--- config.mk ---
export PLATFORM = ihp-sg13g2
export DESIGN_NAME = fpmac_dot_seq
export DESIGN_NICKNAME = d
export VERILOG_FILES = /design/src/rtl/fpmac_dot_seq.sv
export SDC_FILE = /design/constraint.sdc
export NUM_CORES = 1
export LEC_CHECK = 0
export ABC_AREA = 0
export BUFFER_PORTS_ARGS = -buffer_cell sg13g2_buf_2
export CELL_PAD_IN_SITES_DETAIL_PLACEMENT = 0
export CELL_PAD_IN_SITES_GLOBAL_PLACEMENT = 1
export CORE_UTILIZATION = 45
export CTS_CLUSTER_DIAMETER = 100
export DETAILED_ROUTE_END_ITERATION = 10
export PLACE_DENSITY = 0.84
export RECOVER_POWER = 100
export SLEW_MARGIN = 20
export SYNTH_ARGS = -nofsm -noshare
export SYNTH_HDL_FRONTEND = slang
export SYNTH_SLANG_ARGS = --single-unit
--- constraint.sdc ---
create_clock -name CLK -period 2.05 [get_ports CLK]
set_input_delay 0.5125 -clock CLK [delete_from_list [all_inputs] [get_ports CLK]]
set_output_delay 0.5125 -clock CLK [all_outputs]
set_load 0.1 [all_outputs]
--- src/rtl/fpmac_dot_seq.sv ---
// Dot-product sequencer for one shared 5-stage fp16 fpmac: interleaves LAT partial
// sums through the pipeline, drains them, then folds them serially with weight 1.0.
module fpmac_dot_seq #(
    parameter int          LAT   = 5,
    parameter int          CNT_W = 8,
    parameter logic [15:0] ONE   = 16'h3C00
) (
    input  logic             CLK,
    input  logic             RST,
    input  logic             start,
    input  logic [CNT_W-1:0] len,
    input  logic [15:0]      in_data,
    input  logic [15:0]      w_data,
    input  logic             in_valid,
    output logic             in_ready,
    output logic [15:0]      mac_in,
    output logic [15:0]      mac_weight,
    output logic [15:0]      mac_acc,
    input  logic [15:0]      mac_out,
    input  logic             mac_overflow,
    input  logic             mac_sub,
    output logic             busy,
    output logic [15:0]      result,
    output logic             result_valid,
    output logic             result_sub,
    output logic             ovf_flag
);

    localparam int             LW    = (LAT > 1) ? $clog2(LAT) : 1;
    localparam int             CW1   = CNT_W + 1;
    localparam logic [LW-1:0]  LAST  = LW'(LAT - 1);
    localparam logic [LW-1:0]  STEP1 = LW'(1);
    localparam logic [CW1-1:0] LATW  = CW1'(LAT);

    typedef enum logic [2:0] {IDLE, ACCUM, DRAIN, REDUCE, FINAL} state_t;

    state_t           state, state_nxt;
    logic [CNT_W-1:0] len_q, term, slot, term_nxt;
    logic [LW-1:0]    lane, cnt, step;
    logic [LAT-1:0]   lane_init;
    logic [15:0]      part [LAT];
    logic             fire, issue;
    logic             slot_warm, slot_last;

    // slot_warm: mac_out now carries a real value for this lane; slot_last: every lane seen
    assign slot_warm = {1'b0, slot} >= LATW;
    assign slot_last = ({1'b0, slot} + CW1'(1)) >= LATW;
    assign busy      = (state != IDLE);

    always_ff @(posedge CLK or negedge RST) begin
        if (!RST) state <= IDLE;
        else      state <= state_nxt;
    end

    always_comb begin
        state_nxt  = state;
        in_ready   = 1'b0;
        fire       = 1'b0;
        issue      = 1'b0;
        term_nxt   = term;
        mac_in     = '0;
        mac_weight = '0;
        mac_acc    = '0;
        case (state)
            IDLE: begin
                if (start && (len != '0)) state_nxt = ACCUM;
            end
            ACCUM: begin
                in_ready = (term < len_q);
                fire     = in_valid && in_ready;
                if (fire) begin
                    mac_in     = in_data;
                    mac_weight = w_data;
                end
                mac_acc  = lane_init[lane] ? 16'h0000 : mac_out;
                term_nxt = term + CNT_W'(fire);
                if ((term_nxt == len_q) && slot_last) state_nxt = DRAIN;
            end
            DRAIN: begin
                if (cnt == LAST) state_nxt = REDUCE;
            end
            REDUCE: begin
                // one issue at the end of each LAT-cycle step so the previous sum is back
                issue = (cnt == LAST);
                if (issue) begin
                    mac_in     = part[step];
                    mac_weight = ONE;
                    mac_acc    = (step == STEP1) ? part[0] : mac_out;
                    if (step == LAST) state_nxt = FINAL;
                end
            end
            FINAL: begin
                if (cnt == LAST) state_nxt = IDLE;
            end
            default: state_nxt = IDLE;
        endcase
    end

    always_ff @(posedge CLK or negedge RST) begin
        if (!RST) begin
            len_q        <= '0;
            term         <= '0;
            slot         <= '0;
            lane         <= '0;
            cnt          <= '0;
            step         <= '0;
            lane_init    <= '0;
            result       <= '0;
            result_valid <= 1'b0;
            result_sub   <= 1'b0;
            ovf_flag     <= 1'b0;
            for (int i = 0; i < LAT; i++) part[i] <= '0;
        end else begin
            result_valid <= 1'b0;
            case (state)
                IDLE: begin
                    if (start) begin
                        if (len == '0) begin
                            result       <= '0;
                            result_sub   <= 1'b0;
                            result_valid <= 1'b1;
                        end else begin
                            len_q     <= len;
                            ovf_flag  <= 1'b0;
                            term      <= '0;
                            slot      <= '0;
                            lane      <= '0;
                            lane_init <= '1;
                        end
                    end
                end
                ACCUM: begin
                    term            <= term_nxt;
                    lane_init[lane] <= 1'b0;
                    lane            <= (lane == LAST) ? '0 : lane + LW'(1);
                    cnt             <= '0;
                    if (slot != '1)   slot     <= slot + CNT_W'(1);
                    if (slot_warm)    ovf_flag <= ovf_flag | mac_overflow;
                end
                DRAIN: begin
                    part[cnt] <= mac_out;
                    ovf_flag  <= ovf_flag | mac_overflow;
                    cnt       <= (cnt == LAST) ? '0 : cnt + LW'(1);
                    step      <= STEP1;
                end
                REDUCE: begin
                    cnt <= (cnt == LAST) ? '0 : cnt + LW'(1);
                    if (issue) begin
                        step <= step + LW'(1);
                        if (step != STEP1) ovf_flag <= ovf_flag | mac_overflow;
                    end
                end
                FINAL: begin
                    cnt <= (cnt == LAST) ? '0 : cnt + LW'(1);
                    if (cnt == LAST) begin
                        result       <= mac_out;
                        result_sub   <= mac_sub;
                        result_valid <= 1'b1;
                        ovf_flag     <= ovf_flag | mac_overflow;
                    end
                end
                default: ;
            endcase
        end
    end

endmodule

=== Word-level counts from Yosys, hierarchy flattened ===
Cells that the tools add are included.
W data, S select, Z words.

* Flip-flop bits (word level): 140
* Latch bits: 0
* Memory bits (writable): 0
* Bits in read-only memories: 0
* Input port bits: 62
* Output and inout bits: 69
* Word-level logic and storage cells: 147
* Memories kept: 0

* Add/sub/neg operators: 6
* Multipliers: 0
* Divide/modulo/power cells: 0
* Magnitude comparators: 8
* Eq/ne operators: 24
* Shifts and indexed selects: 0
* Mux-type cells: 64
* Bitwise logic cells: 6
* Reduce and logical (&&, ||, !) cells: 22

{| class="wikitable"
|+ Operators by type and width
! cell !! count
|-
| $mux W16 || 12
|-
| $pmux W16 S2 || 4
|-
| $bwmux W80 || 1
|-
| $bmux W16 S3 || 1
|-
| $demux W16 S3 || 1
|-
| $mux W3 || 11
|-
| $pmux W8 S2 || 2
|-
| $ne A2 B2 Y1 const B || 13
|-
| $mux W8 || 3
|-
| $pmux W3 S2 || 3
|-
| $mux W1 || 16
|-
| $pmux W3 S5 || 1
|-
| $mux W14 || 1
|-
| $eq A3 B3 Y1 const B || 4
|-
| $mux W5 || 2
|-
| $pmux W5 S2 || 1
|-
| $add A3 B1 Y3 const B || 3
|-
| $add A8 B1 Y9 const B || 1
|-
| $ge A9 B3 Y1 const B || 1
|-
| $add A8 B1 Y8 || 1
|-
| $add A8 B1 Y8 const B || 1
|-
| $eq A8 B8 Y1 || 1
|-
| $ge A4 B4 Y1 const B || 2
|-
| $ge A8 B3 Y1 const B || 1
|-
| other kinds (30) || 43
|}

=== Logic depth before layout (Yosys ltp) ===
Gate-level depths: netlist of the first run.

* Depth in word-level cells: 7
* Mapped depth: 11

=== Worst setup path before layout of the first run ===
No wires, ideal clock.

* Kind: register -> output
* Start: register step[1]
* End: output mac_in[0]
* Data arrival time: 1667 ps
* Data required time: 1537 ps
* Setup slack: -130 ps
* Stages on the path, launching flop included: 6
* Path buffers: 2
* Path through: dfrbpq_1 buf_1 buf_1 mux4_1 a22oi_1 o21ai_1

* Longest elaborated chain between the ends: 6

{| class="wikitable"
|+ RTL lines
! element !! RTL line !! RTL
|-
| start, declared || 39 || <nowiki>logic [LW-1:0] lane, cnt, step;</nowiki>
|-
| start signal, assigned || 149 || <nowiki>step <= step + LW'(1);</nowiki>
|-
| $not A3 Y4 (not written as such) || 86 || <nowiki>mac_in = part[step];</nowiki>
|-
| $bmux W16 S3 || 86 ||
|-
| $mux W16 (not written as such) (2 in a row) || 86 ||
|-
| $mux W16 || 85 || <nowiki>if (issue) begin</nowiki>
|-
| $pmux W16 S2 || 64 || <nowiki>case (state)</nowiki>
|-
| end, declared || 16 || <nowiki>output logic [15:0] mac_in,</nowiki>
|}

No other way between the ends. The select of a mux whose other input is x is not followed.

=== Worst setup path after layout of the first run ===
* Start: register term[0]
* End: output mac_in[11]

* Longest elaborated chain between the ends: 4

{| class="wikitable"
|+ RTL lines
! element !! RTL line !! RTL
|-
| start, declared || 38 || <nowiki>logic [CNT_W-1:0] len_q, term, slot, term_nxt;</nowiki>
|-
| start signal, assigned || 133 || <nowiki>term <= term_nxt;</nowiki>
|-
| $lt A8 B8 Y1 || 69 || <nowiki>in_ready = (term < len_q);</nowiki>
|-
| $logic_and A1 B1 Y1 || 70 || <nowiki>fire = in_valid && in_ready;</nowiki>
|-
| $mux W16 || 71 || <nowiki>if (fire) begin</nowiki>
|-
| $pmux W16 S2 || 64 ||
|}

No other way between the ends.

==> run_summary.xml, run 1 <==
<?xml version="1.0" encoding="UTF-8"?>
<metrics>
  <group name="placement">
    <metric name="placed_cell_area" unit="um^2">16700</metric>
    <metric name="numPlacedInstances" unit="">909</metric>
    <metric name="hpwl" unit="mm">22.4</metric>
    <metric name="place.gp.congestion" unit="">0.496</metric>
    <metric name="place.port_buffers" unit="">130</metric>
  </group>
  <group name="yosys">
    <metric name="synth_simple_gate_area_share" unit="%">13.4</metric>
    <metric name="yosys.area.top_type_share" unit="%">50.8</metric>
    <metric name="synth_area_leader_cell" unit="">sg13g2_dfrbpq_1</metric>
    <metric name="synth_cells" unit="">747</metric>
    <metric name="synth_comb_area_leader" unit="">multiplexers</metric>
    <metric name="synthMuxAreaShare" unit="%">16.6</metric>
    <metric name="ys_ff_latch" unit="">140</metric>
    <metric name="synth.distinct_cells" unit="">33</metric>
    <metric name="synthMostInstantiatedCell" unit="">sg13g2_dfrbpq_1</metric>
    <metric name="dominantRegCellSynth" unit="">sg13g2_dfrbpq_1</metric>
    <metric name="synthesized_area_fraction_occupied_by_ao_oa_aoi_and_oai_cells" unit="%">11.9</metric>
    <metric name="synth_sequential_area_ratio" unit="%">50.8</metric>
    <metric name="yosys_warnings" unit="">1</metric>
    <metric name="synthTopCellsByCount" unit="">sg13g2_dfrbpq_1 (140), sg13g2_mux2_1 (88), sg13g2_o21ai_1 (83), sg13g2_buf_1 (65), sg13g2_nand2_1 (54)</metric>
    <metric name="syn_area" unit="um^2">13500</metric>
    <metric name="yosys-top-cells-area" unit="">sg13g2_dfrbpq_1 (51%), sg13g2_mux2_1 (12%), sg13g2_o21ai_1 (5.6%)</metric>
    <metric name="syn-num-nets" unit="">809</metric>
    <metric name="synth-xor-area-share" unit="%">0.645</metric>
    <metric name="synth.avg_cell_area" unit="um^2">18.1</metric>
  </group>
  <group name="sta">
    <metric name="slew_headroom" unit="%">82.6</metric>
    <metric name="worst_clock_skew" unit="ns">0.00667</metric>
    <metric name="final_critical_path_setup_slack" unit="ns">-0.382</metric>
    <metric name="max_slew.worst_pin.slew" unit="ns">0.436</metric>
    <metric name="finalCritPeriodShare" unit="%">119</metric>
    <metric name="fanout_violations" unit="">1</metric>
    <metric name="hold_violations" unit="">0</metric>
    <metric name="final_period_minus_worst_setup_slack" unit="ns">2.43</metric>
    <metric name="unrepaired_setup_endpoints_after_global_routing" unit="">true</metric>
    <metric name="final_max_slew_viol_count" unit="">0</metric>
    <metric name="max_freq" unit="GHz">0.411</metric>
    <metric name="report.final.setup_viol" unit="">49</metric>
  </group>
  <group name="cells_and_area">
    <metric name="finish.net_count" unit="">1039</metric>
    <metric name="antenna_cells" unit="">0</metric>
    <metric name="fill_cells" unit="">1405</metric>
    <metric name="utilization" unit="%">63.0</metric>
    <metric name="drive_gt1_share" unit="%">23.7</metric>
    <metric name="instances_no_fill" unit="">987</metric>
    <metric name="area_growth_syn_to_layout" unit="%">37.3</metric>
    <metric name="final_cell_area" unit="um^2">18500</metric>
  </group>
  <group name="clocking">
    <metric name="htree_levels" unit="">5</metric>
    <metric name="post_cts_hold_buffer_count" unit="">0</metric>
    <metric name="tritoncts" unit="">built</metric>
    <metric name="clkTransAtPathRegs" unit="ns">0.02</metric>
    <metric name="max-clock-path-buffers" unit="">3</metric>
    <metric name="tritoncts.num_buffers" unit="">49</metric>
    <metric name="root_buffer" unit="">sg13g2_buf_8</metric>
    <metric name="tritoncts_num_sinks" unit="">140</metric>
    <metric name="worst_skew_pair.late_latency" unit="ns">0.36</metric>
  </group>
  <group name="floorplanning">
    <metric name="dieHeight" unit="um">208</metric>
    <metric name="core_area" unit="um^2">29400</metric>
    <metric name="site_rows" unit="">45</metric>
    <metric name="floorplan.tapcells" unit="">0</metric>
    <metric name="floorplan.die_area" unit="um^2">43400</metric>
    <metric name="die_width" unit="um">208</metric>
    <metric name="floorplan.initialDensity" unit="%">45.9</metric>
    <metric name="io-pin-count" unit="">131</metric>
  </group>
  <group name="worst_setup_path">
    <metric name="critPathMaxFanout" unit="">7</metric>
    <metric name="cp-start-kind" unit="">flop</metric>
    <metric name="worstSetupEndpointType" unit="">primary output</metric>
    <metric name="crit_required" unit="ns">1.54</metric>
    <metric name="criticalPathCategory" unit="">reg2out</metric>
    <metric name="critPathArrivalTime" unit="ns">1.92</metric>
  </group>
  <group name="drt">
    <metric name="first_iter_violations" unit="">332</metric>
    <metric name="dr_total_vias" unit="">6347</metric>
    <metric name="wl_per_cell" unit="um">30.8</metric>
    <metric name="ant_nets" unit="">0</metric>
    <metric name="route.detailed.vias_per_inst" unit="">6.43</metric>
    <metric name="remaining_drc_errors" unit="">0</metric>
    <metric name="first_pass_iters" unit="">4</metric>
    <metric name="wl" unit="mm">30.4</metric>
  </group>
  <group name="power_and_ir_drop">
    <metric name="power.density" unit="nW/um^2">756</metric>
    <metric name="cellLeakagePower" unit="nW">868</metric>
    <metric name="ir_worst_vdd" unit="uV">5830</metric>
    <metric name="totalPowerFinal" unit="mW">14.0</metric>
  </group>
  <group name="global_routing">
    <metric name="global_route.overflow_total" unit="">0</metric>
    <metric name="grt_start_max_net_pins" unit="">17</metric>
    <metric name="gr-usage-all-layers" unit="%">9.33</metric>
    <metric name="grt_pass1_vias" unit="">6613</metric>
    <metric name="initial_antenna_violation_count" unit="">0</metric>
    <metric name="grt_pass1_wl" unit="mm">46.5</metric>
  </group>
  <group name="hold_path">
    <metric name="hold_class" unit="">reg2reg</metric>
  </group>
  <group name="outcome">
    <metric name="outcome" unit="">complete, but fails checks</metric>
    <metric name="failed_checks" unit="">max-fanout violations, negative setup slack</metric>
  </group>
  <group name="job">
    <metric name="max_cap_viol_count" unit="">0</metric>
  </group>
</metrics>
==> power by group <==
group,switching [mW],total [mW],internal [mW]
combinational,2.79,5.22,2.43
clock,1.01,3.33,2.33
sequential,0.450,5.46,5.01
total,4.25,14.0,9.76
==> layer usage <==
layer   routed length (um)  up-vias  GRT usage, %
Metal1                   -     3202             -
Metal2               15700     3033          22.9
Metal3               13800      108          15.1
Metal4                 843        4        0.0512
Metal5                  57        -             0
==> final timing paths <==
check                               start    endpoint  cells past startpoint  slack (ns)
worst max-delay path              term[0]  mac_in[11]                     12       -0.38
worst min-delay path            result[2]   result[2]                      2        0.29
worst max register to register    term[0]    state[0]                     12        0.17
worst min register to register  result[2]   result[2]                      2        0.29
max in group asynchronous             RST    part[13]                      3        0.94
min in group asynchronous             RST     lane[0]                      2        0.68
==> repair_timing <==
item / 4_1_cts / 5_1_grt
pin swaps: 31 / 9
setup buffers: 24 / 3
setup endpoints to repair: 49 / 52
resized for setup: 57 / 3
==> placed cells by master (no fill, tap or decap), types with 2 or more instances in the layout <==
master	instances
sg13g2_nor2b_1	8
sg13g2_nand3_1	30
sg13g2_nand3b_1	3
sg13g2_nor3_1	11
sg13g2_xor2_1	3
sg13g2_and2_2	13
sg13g2_buf_8	38
sg13g2_mux2_1	88
sg13g2_nand2b_1	17
sg13g2_xnor2_1	3
sg13g2_nand4_1	4
sg13g2_o21ai_1	83
sg13g2_nand2_2	16
sg13g2_a21oi_1	21
sg13g2_buf_16	65
sg13g2_nor3_2	2
sg13g2_nor2_2	2
sg13g2_buf_1	130
sg13g2_dfrbpq_1	135
sg13g2_or2_1	4
sg13g2_a21o_1	11
sg13g2_nor2_1	30
sg13g2_and2_1	9
sg13g2_nor4_1	9
sg13g2_buf_2	67
sg13g2_mux4_1	17
sg13g2_inv_2	16
sg13g2_nand2_1	39
sg13g2_nor2b_2	4
sg13g2_dfrbpq_2	5
sg13g2_a22oi_1	39
sg13g2_buf_4	2
sg13g2_inv_1	48
sg13g2_a221oi_1	6
sg13g2_or3_1	3
==> through the flow <==
step	setup slack (ns)	hold slack, ns	setup TNS, ns
after floorplan	-0.0144	0.272	-0.230
after global placement	0.0423	0.288	0
after detailed placement	0.00390	0.288	0
after CTS	-0.319	0.297	-10.47
after global routing	-0.527	0.275	-19.44
final	-0.382	0.294	-12.59
==> layout make-up <==
cell class,count,area [um^2],share of cell area (%)
inverter,53,323,1.74
clock inverter,12,65.3,0.352
sequential,140,6870,37.1
timing repair buffer,253,3920,21.2
clock buffer,49,1500,8.12
multi-input combinational,480,5850,31.6
==> logic make-up (layout without fill, tap and decap cells) <==
| kind of cell | count (synthesis) | count (layout) |
|---|---|---|
| buf+inv | 127 | 367 |
| compound gates | 161 | 161 |
| simple gates | 208 | 208 |
| mux | 105 | 105 |
| flops | 140 | 140 |
| xor+xnor | 6 | 6 |
==> critical path: stages (launching register included) <==
cell and delay [ns]:
sg13g2_dfrbpq_2 0.18, sg13g2_nand2b_2 0.10, sg13g2_a221oi_1 0.19, sg13g2_a221oi_1 0.13, sg13g2_o21ai_1 0.15, sg13g2_o21ai_1 0.10
sg13g2_buf_1 0.09, sg13g2_nor2_2 0.11, sg13g2_buf_8 0.12, sg13g2_buf_16 0.08, sg13g2_nand2_2 0.04, sg13g2_o21ai_1 0.10
sg13g2_buf_16 0.15
==> state kept, by name, summed over array words and instances, names as in the netlist <==
register      count
result           16
state             3
cnt               3
step              3
ovf_flag          1
result_valid      1
lane              3
term              8
part             80
lane_init         5
result_sub        1
slot              8
len_q             8
Note: power is estimated with default switching activity, not from simulation.
==> run 2, diff against run 1 <==
--- a/config.mk
+++ b/config.mk
@@ -10,6 +10,7 @@
 export CELL_PAD_IN_SITES_DETAIL_PLACEMENT = 0
 export CELL_PAD_IN_SITES_GLOBAL_PLACEMENT = 1
 export CORE_UTILIZATION = 45
+export CTS_BUF_LIST = sg13g2_buf_16
 export CTS_CLUSTER_DIAMETER = 100
 export DETAILED_ROUTE_END_ITERATION = 10
 export PLACE_DENSITY = 0.84
==> run 2 against run 1 <==
Net effect:
- the run still ends with max-fanout violations, negative setup slack unresolved
- sequential share of layout area is 1.5 points lower
- clock power is 41% higher
- total power is 10% higher
- clock skew is 0.013 ns higher
- worst hold slack worse by 0.00076 ns
- clock-buffer cell count stayed put
- cell area is 4.1% higher
- critical path depth stayed put
- register-to-register slack worse by 0.33 ns
- maximum frequency is 1.8% higher
- sequential power hardly changed
==> run_summary.xml, run 2 (same netlist as run 1, synthesis figures left out) <==
<?xml version="1.0" encoding="UTF-8"?>
<metrics>
  <group name="clocking">
    <metric name="post_cts_hold_buffer_count" unit="">0</metric>
    <metric name="htree_levels" unit="">5</metric>
    <metric name="root_buffer" unit="">sg13g2_buf_16</metric>
    <metric name="worst_skew_pair.late_latency" unit="ns">0.30</metric>
    <metric name="max-clock-path-buffers" unit="">3</metric>
    <metric name="tritoncts_num_sinks" unit="">140</metric>
    <metric name="tritoncts.num_buffers" unit="">49</metric>
    <metric name="tritoncts" unit="">built</metric>
    <metric name="clkTransAtPathRegs" unit="ns">0.02</metric>
  </group>
  <group name="global_routing">
    <metric name="grt_start_max_net_pins" unit="">17</metric>
    <metric name="initial_antenna_violation_count" unit="">0</metric>
    <metric name="grt_pass1_wl" unit="mm">48.2</metric>
    <metric name="global_route.overflow_total" unit="">0</metric>
    <metric name="grt_pass1_vias" unit="">6661</metric>
    <metric name="gr-usage-all-layers" unit="%">9.76</metric>
  </group>
  <group name="floorplanning">
    <metric name="floorplan.tapcells" unit="">0</metric>
    <metric name="dieHeight" unit="um">208</metric>
    <metric name="floorplan.initialDensity" unit="%">45.9</metric>
    <metric name="site_rows" unit="">45</metric>
    <metric name="die_width" unit="um">208</metric>
    <metric name="io-pin-count" unit="">131</metric>
    <metric name="core_area" unit="um^2">29400</metric>
    <metric name="floorplan.die_area" unit="um^2">43400</metric>
  </group>
  <group name="drt">
    <metric name="first_pass_iters" unit="">4</metric>
    <metric name="wl" unit="mm">31.6</metric>
    <metric name="first_iter_violations" unit="">363</metric>
    <metric name="route.detailed.vias_per_inst" unit="">6.53</metric>
    <metric name="ant_nets" unit="">0</metric>
    <metric name="dr_total_vias" unit="">6469</metric>
    <metric name="wl_per_cell" unit="um">31.8</metric>
    <metric name="remaining_drc_errors" unit="">0</metric>
  </group>
  <group name="cells_and_area">
    <metric name="antenna_cells" unit="">0</metric>
    <metric name="layout.cells.most_common" unit="">sg13g2_dfrbpq_1</metric>
    <metric name="top_regs" unit="">part: 80 flops, result: 16 flops</metric>
    <metric name="drive_gt1_share" unit="%">23.7</metric>
    <metric name="utilization" unit="%">65.6</metric>
    <metric name="final_cell_area" unit="um^2">19300</metric>
    <metric name="biggest_register" unit="">part</metric>
    <metric name="area_growth_syn_to_layout" unit="%">42.9</metric>
    <metric name="finish.net_count" unit="">1043</metric>
    <metric name="largest_reg_flops" unit="">80</metric>
    <metric name="final_cell_mix" unit="">sg13g2_dfrbpq_1 (135), sg13g2_buf_1 (132), sg13g2_buf_16 (98), sg13g2_mux2_1 (88), sg13g2_o21ai_1 (83)</metric>
  </group>
  <group name="placement">
    <metric name="place.gp.congestion" unit="">0.496</metric>
    <metric name="hpwl" unit="mm">22.4</metric>
    <metric name="place.port_buffers" unit="">130</metric>
    <metric name="placed_cell_area" unit="um^2">16700</metric>
  </group>
  <group name="sta">
    <metric name="max_freq" unit="GHz">0.419</metric>
    <metric name="final_max_slew_viol_count" unit="">0</metric>
    <metric name="report.final.setup_viol" unit="">51</metric>
    <metric name="final_period_minus_worst_setup_slack" unit="ns">2.39</metric>
    <metric name="max_slew.worst_pin.slew" unit="ns">0.440</metric>
    <metric name="final_critical_path_setup_slack" unit="ns">-0.338</metric>
    <metric name="fanout_violations" unit="">1</metric>
    <metric name="hold_violations" unit="">0</metric>
    <metric name="tns" unit="ns">-10.44</metric>
    <metric name="worst_clock_skew" unit="ns">0.0197</metric>
    <metric name="unrepaired_setup_endpoints_after_global_routing" unit="">true</metric>
    <metric name="finalCritPeriodShare" unit="%">117</metric>
    <metric name="slew_headroom" unit="%">82.4</metric>
  </group>
  <group name="hold_path">
    <metric name="hold_class" unit="">reg2reg</metric>
    <metric name="worstHoldEndpoint" unit="">result[7]</metric>
    <metric name="count_of_cells_along_the_worst_hold_path" unit="">2</metric>
    <metric name="hp-start" unit="">result[7]</metric>
  </group>
  <group name="outcome">
    <metric name="failed_checks" unit="">max-fanout violations, negative setup slack</metric>
    <metric name="outcome" unit="">complete, but fails checks</metric>
  </group>
  <group name="power_and_ir_drop">
    <metric name="cellLeakagePower" unit="nW">853</metric>
    <metric name="ir_worst_vdd" unit="uV">10400</metric>
    <metric name="power.density" unit="nW/um^2">800</metric>
  </group>
  <group name="worst_setup_path">
    <metric name="setup.reg_to_reg.worst_slack" unit="ns">-0.16</metric>
    <metric name="r2r_start" unit="">term[0]</metric>
    <metric name="worst_r2r_endpoint" unit="">state[1]</metric>
    <metric name="cp-start-kind" unit="">flop</metric>
    <metric name="criticalPathCategory" unit="">reg2out</metric>
    <metric name="crit_required" unit="ns">1.54</metric>
    <metric name="worstSetupEndpointType" unit="">primary output</metric>
    <metric name="critPathMaxFanout" unit="">6</metric>
    <metric name="r2r.worst_path.cells" unit="">19</metric>
    <metric name="critPathArrivalTime" unit="ns">1.88</metric>
  </group>
  <group name="job">
    <metric name="max_cap_viol_count" unit="">0</metric>
  </group>
</metrics>
run 2: cell count changes in the layout (fill, tap and decap cells not counted):
cell,change
sg13g2_inv_2,+1
sg13g2_buf_8,-32
sg13g2_buf_4,+1
sg13g2_buf_1,+2
sg13g2_nor3_2,-1
sg13g2_buf_16,+33
sg13g2_inv_1,-1
sg13g2_nor2b_1,+1
sg13g2_nor3_1,+1
sg13g2_nor2b_2,-1
run 2: cell type report:
class / instances / area [um^2]
flip-flops and latches: 140 / 6870
clock buffers: 49 / 2220
fillers: 1306 / 10100
multi-input cells: 480 / 5840
repair buffers: 257 / 3970
clock inverters: 12 / 65.3
inverters: 53 / 325
run 2: per-stage QoR:
stage          setup slack (ns)  power [mW]  hold WS, ns  std cells
4_1_cts                  -0.249        15.4        0.297        989
2_1_floorplan           -0.0144        8.59        0.272        747
3_3_place_gp             0.0423        10.4        0.288        909
3_5_place_dp            0.00390        10.5        0.288        909
5_1_grt                  -0.456        16.0        0.311        991
6_report                 -0.338        15.4        0.293        991
run 2: worst max-delay path by stage:
| stage | from | end | slack (ns) | depth (start not counted) |
|---|---|---|---|---|
| 2_1_floorplan | term[0] | mac_weight[14] | -0.01 | 8 |
| 3_3_place_gp | len_q[0] | mac_in[0] | 0.04 | 10 |
| 3_5_place_dp | state[1] | mac_acc[4] | 0.004 | 8 |
| 4_1_cts | term[0] | mac_in[12] | -0.25 | 11 |
| 5_1_grt | term[0] | mac_weight[6] | -0.46 | 12 |
| 6_report | term[0] | mac_weight[3] | -0.34 | 12 |
run 2: report_power, final:
part	switching, mW	total [mW]	internal (mW)
clock	1.21	4.68	3.47
sequential	0.459	5.47	5.01
combinational	2.83	5.28	2.45
total	4.50	15.4	10.9
run 2: critical path, stage by stage, from the launching register on:
cell,delay [ns]
sg13g2_dfrbpq_2,0.18
sg13g2_nand2b_2,0.10
sg13g2_a221oi_1,0.19
sg13g2_a221oi_1,0.19
sg13g2_o21ai_1,0.13
sg13g2_o21ai_1,0.10
sg13g2_buf_1,0.09
sg13g2_nor2_2,0.12
sg13g2_buf_8,0.13
sg13g2_buf_1,0.09
sg13g2_buf_8,0.08
sg13g2_and2_2,0.12
sg13g2_buf_16,0.09
run 2: what timing repair did:
action / in CTS / in global routing
setup buffers: 19 / 5
pin swaps: 28 / 15
endpoints found under the hold margin: 0 / 0
resized for setup: 56 / 6
setup endpoints to repair: 49 / 52
run 2: per-layer routing:
metal	share of wire (%)	wire length [um]	vias up	track usage, %
Metal5	0.060	19	-	0
Metal4	3.2	1010	3	0.338
Metal3	44	14000	157	15.4
Metal2	52	16500	3096	24.2
Metal1	-	-	3213	-
==> run 3, diff against run 2 <==
==> constraint.sdc (replaced) <==
create_clock -name CLK -period 2.5 [get_ports CLK]
set_input_delay 0.625 -clock CLK [delete_from_list [all_inputs] [get_ports CLK]]
set_output_delay 0.625 -clock CLK [all_outputs]
set_load 0.1 [all_outputs]
==> run 3 against run 2 <==
Net effect:
- the run ends with max-fanout violations unresolved
- largest power group unchanged
- worst setup slack improved by 0.35 ns
- critical path type unchanged
- largest cell class unchanged
- clock-buffer cell count did not move
- worst hold slack improved by 0.0067 ns
==> run_summary.xml, run 3 (same netlist as run 1, synthesis figures left out) <==
<?xml version="1.0" encoding="UTF-8"?>
<metrics>
  <group name="power_and_ir_drop">
    <metric name="combPwrFrac" unit="%">32.8</metric>
    <metric name="netSwitchingPower" unit="mW">3.60</metric>
    <metric name="share_clk_of_total_power" unit="%">31.0</metric>
    <metric name="netSwitchingFraction" unit="%">29.1</metric>
    <metric name="power.density" unit="nW/um^2">664</metric>
    <metric name="internal_power" unit="mW">8.78</metric>
    <metric name="totalPowerFinal" unit="mW">12.4</metric>
    <metric name="p_seq_share" unit="%">36.2</metric>
    <metric name="ir_worst_vdd" unit="uV">6320</metric>
    <metric name="cellLeakagePower" unit="nW">874</metric>
  </group>
  <group name="drt">
    <metric name="ant_nets" unit="">0</metric>
    <metric name="first_pass_iters" unit="">4</metric>
    <metric name="remaining_drc_errors" unit="">0</metric>
    <metric name="route.detailed.vias_per_inst" unit="">6.44</metric>
    <metric name="wl_per_cell" unit="um">31.5</metric>
    <metric name="dr_total_vias" unit="">6291</metric>
    <metric name="wl" unit="mm">30.8</metric>
    <metric name="first_iter_violations" unit="">346</metric>
  </group>
  <group name="floorplanning">
    <metric name="floorplan.tapcells" unit="">0</metric>
    <metric name="dieHeight" unit="um">208</metric>
    <metric name="floorplan.die_area" unit="um^2">43400</metric>
    <metric name="floorplan.initialDensity" unit="%">45.9</metric>
    <metric name="core_area" unit="um^2">29400</metric>
    <metric name="io-pin-count" unit="">131</metric>
    <metric name="site_rows" unit="">45</metric>
    <metric name="die_width" unit="um">208</metric>
  </group>
  <group name="cells_and_area">
    <metric name="antenna_cells" unit="">0</metric>
    <metric name="finish.net_count" unit="">1029</metric>
    <metric name="top_regs" unit="">part: 80 flops, result: 16 flops</metric>
    <metric name="final_cell_area" unit="um^2">18600</metric>
    <metric name="drive_gt1_share" unit="%">19.1</metric>
    <metric name="final_cell_mix" unit="">sg13g2_dfrbpq_1 (138), sg13g2_buf_1 (123), sg13g2_mux2_1 (88), sg13g2_o21ai_1 (83), sg13g2_buf_16 (80)</metric>
    <metric name="biggest_register" unit="">part</metric>
    <metric name="utilization" unit="%">63.4</metric>
    <metric name="largest_reg_flops" unit="">80</metric>
    <metric name="layout.cells.most_common" unit="">sg13g2_dfrbpq_1</metric>
    <metric name="area_growth_syn_to_layout" unit="%">38.0</metric>
    <metric name="fill_cells" unit="">1342</metric>
  </group>
  <group name="worst_setup_path">
    <metric name="cp-start-kind" unit="">flop</metric>
    <metric name="criticalPathCategory" unit="">reg2out</metric>
    <metric name="r2r.worst_path.cells" unit="">13</metric>
    <metric name="r2r_start" unit="">term[0]</metric>
    <metric name="worstSetupEndpointType" unit="">primary output</metric>
    <metric name="crit_required" unit="ns">1.88</metric>
    <metric name="worst_r2r_endpoint" unit="">state[0]</metric>
    <metric name="critPathMaxFanout" unit="">8</metric>
    <metric name="setup.reg_to_reg.worst_slack" unit="ns">0.48</metric>
    <metric name="critPathArrivalTime" unit="ns">1.86</metric>
  </group>
  <group name="placement">
    <metric name="place.port_buffers" unit="">130</metric>
    <metric name="place.gp.congestion" unit="">0.501</metric>
    <metric name="hpwl" unit="mm">22.4</metric>
    <metric name="placed_cell_area" unit="um^2">15900</metric>
  </group>
  <group name="hold_path">
    <metric name="count_of_cells_along_the_worst_hold_path" unit="">2</metric>
    <metric name="hold_class" unit="">reg2reg</metric>
    <metric name="hp-start" unit="">result[11]</metric>
    <metric name="worstHoldEndpoint" unit="">result[11]</metric>
  </group>
  <group name="outcome">
    <metric name="outcome" unit="">complete, but fails checks</metric>
    <metric name="failed_checks" unit="">max-fanout violations</metric>
  </group>
  <group name="global_routing">
    <metric name="grt_start_max_net_pins" unit="">17</metric>
    <metric name="gr-usage-all-layers" unit="%">9.55</metric>
    <metric name="grt_pass1_vias" unit="">6535</metric>
    <metric name="gr-usage-metal4" unit="%">0</metric>
    <metric name="gr-max-usage-layer" unit="">Metal2</metric>
    <metric name="initial_antenna_violation_count" unit="">0</metric>
    <metric name="global_route.overflow_total" unit="">0</metric>
    <metric name="grt_util_metal2" unit="%">24.5</metric>
    <metric name="grt_pass1_wl" unit="mm">46.9</metric>
    <metric name="grt_metal3_usage" unit="%">14.7</metric>
  </group>
  <group name="clocking">
    <metric name="root_buffer" unit="">sg13g2_buf_16</metric>
    <metric name="tritoncts_num_sinks" unit="">140</metric>
    <metric name="clkTransAtPathRegs" unit="ns">0.02</metric>
    <metric name="htree_levels" unit="">5</metric>
    <metric name="post_cts_hold_buffer_count" unit="">0</metric>
    <metric name="max-clock-path-buffers" unit="">3</metric>
    <metric name="tritoncts.num_buffers" unit="">49</metric>
    <metric name="worst_skew_pair.late_latency" unit="ns">0.29</metric>
    <metric name="tritoncts" unit="">built</metric>
  </group>
  <group name="sta">
    <metric name="final_max_slew_viol_count" unit="">0</metric>
    <metric name="worst_clock_skew" unit="ns">0.00626</metric>
    <metric name="unrepaired_setup_endpoints_after_global_routing" unit="">true</metric>
    <metric name="fanout_violations" unit="">1</metric>
    <metric name="hold_ws" unit="ns">0.300</metric>
    <metric name="slew_headroom" unit="%">79.6</metric>
    <metric name="final_period_minus_worst_setup_slack" unit="ns">2.49</metric>
    <metric name="finalCritPeriodShare" unit="%">99.4</metric>
    <metric name="report.final.setup_viol" unit="">0</metric>
    <metric name="hold_violations" unit="">0</metric>
    <metric name="max_freq" unit="GHz">0.402</metric>
    <metric name="max_slew.worst_pin.slew" unit="ns">0.511</metric>
    <metric name="tns" unit="ns">0</metric>
  </group>
  <group name="job">
    <metric name="max_cap_viol_count" unit="">0</metric>
  </group>
</metrics>
==> run 3: changes by cell type in the layout (fill, tap and decap cells not counted), moves of 9 or more <==
cell,before,now
sg13g2_and2_2,13,0
sg13g2_inv_2,17,0
sg13g2_and2_1,9,22
sg13g2_inv_1,47,65
sg13g2_buf_16,98,80
sg13g2_buf_1,132,123
sg13g2_buf_8,6,20
==> run 3: worst max path at each step <==
| stage | from | end | slack (ns) | depth (start not counted) |
|---|---|---|---|---|
| 2_1_floorplan | step[1] | mac_in[0] | 0.21 | 5 |
| 3_3_place_gp | state[1] | mac_acc[4] | 0.20 | 8 |
| 3_5_place_dp | term[0] | mac_in[1] | 0.16 | 11 |
| 4_1_cts | term[0] | mac_in[1] | -0.009 | 11 |
| 5_1_grt | term[0] | mac_in[14] | -0.09 | 11 |
| 6_report | term[0] | mac_in[14] | 0.01 | 11 |
==> run 3: worst max-delay path, cell delays in order, from the launching register on <==
cell and delay, ns:
sg13g2_dfrbpq_2 0.19, sg13g2_nand2b_2 0.11, sg13g2_a221oi_1 0.18, sg13g2_a221oi_1 0.13, sg13g2_o21ai_1 0.17, sg13g2_o21ai_1 0.14, sg13g2_nor2_2 0.11, sg13g2_buf_8 0.13
sg13g2_buf_16 0.09, sg13g2_nand2_1 0.06, sg13g2_o21ai_1 0.10, sg13g2_buf_16 0.15
==> run 3: metal layers <==
metal | up-vias | part of all wire, % | routed length (um)
Metal5 | - | 0.0097 | 3
Metal4 | 2 | 2.5 | 767
Metal3 | 134 | 43 | 13200
Metal2 | 2983 | 54 | 16800
Metal1 | 3172 | - | -
==> run 3: cell type report <==
type                            count  area, um^2  share of cell area (%)
Timing Repair Buffer              243        3410                    18.3
Inverter                           53         288                    1.55
Sequential cell                   140        6860                    36.8
Clock inverter                     12        65.3                   0.351
Multi-Input combinational cell    480        5780                    31.0
Clock buffer                       49        2220                    11.9
==> run 3: per-stage QoR <==
| step | worst slack (ns) | std cells |
|---|---|---|
| 3_5_place_dp | 0.157 | 903 |
| 3_3_place_gp | 0.201 | 903 |
| 5_1_grt | -0.0947 | 977 |
| 2_1_floorplan | 0.208 | 747 |
| 6_report | 0.0147 | 977 |
| 4_1_cts | -0.00870 | 969 |
==> run 3: timing repair <==
| item | in CTS | in global routing |
|---|---|---|
| pin swaps | 5 | 15 |
| setup endpoints to repair | 42 | 44 |
| setup buffers | 5 | 8 |
| resized for setup | 19 | 40 |
| endpoints found under the hold margin | 0 | 0 |
==> run 3: power groups by stage <==
stage / clock, mW / combinational, mW / sequential, mW
floorplan: 0 / 2.53 / 4.48
global placement: 0 / 3.79 / 4.46
detailed placement: 0 / 3.83 / 4.49
CTS: 3.84 / 3.92 / 4.48
global route: 3.95 / 4.31 / 4.55
finish: 3.83 / 4.06 / 4.48
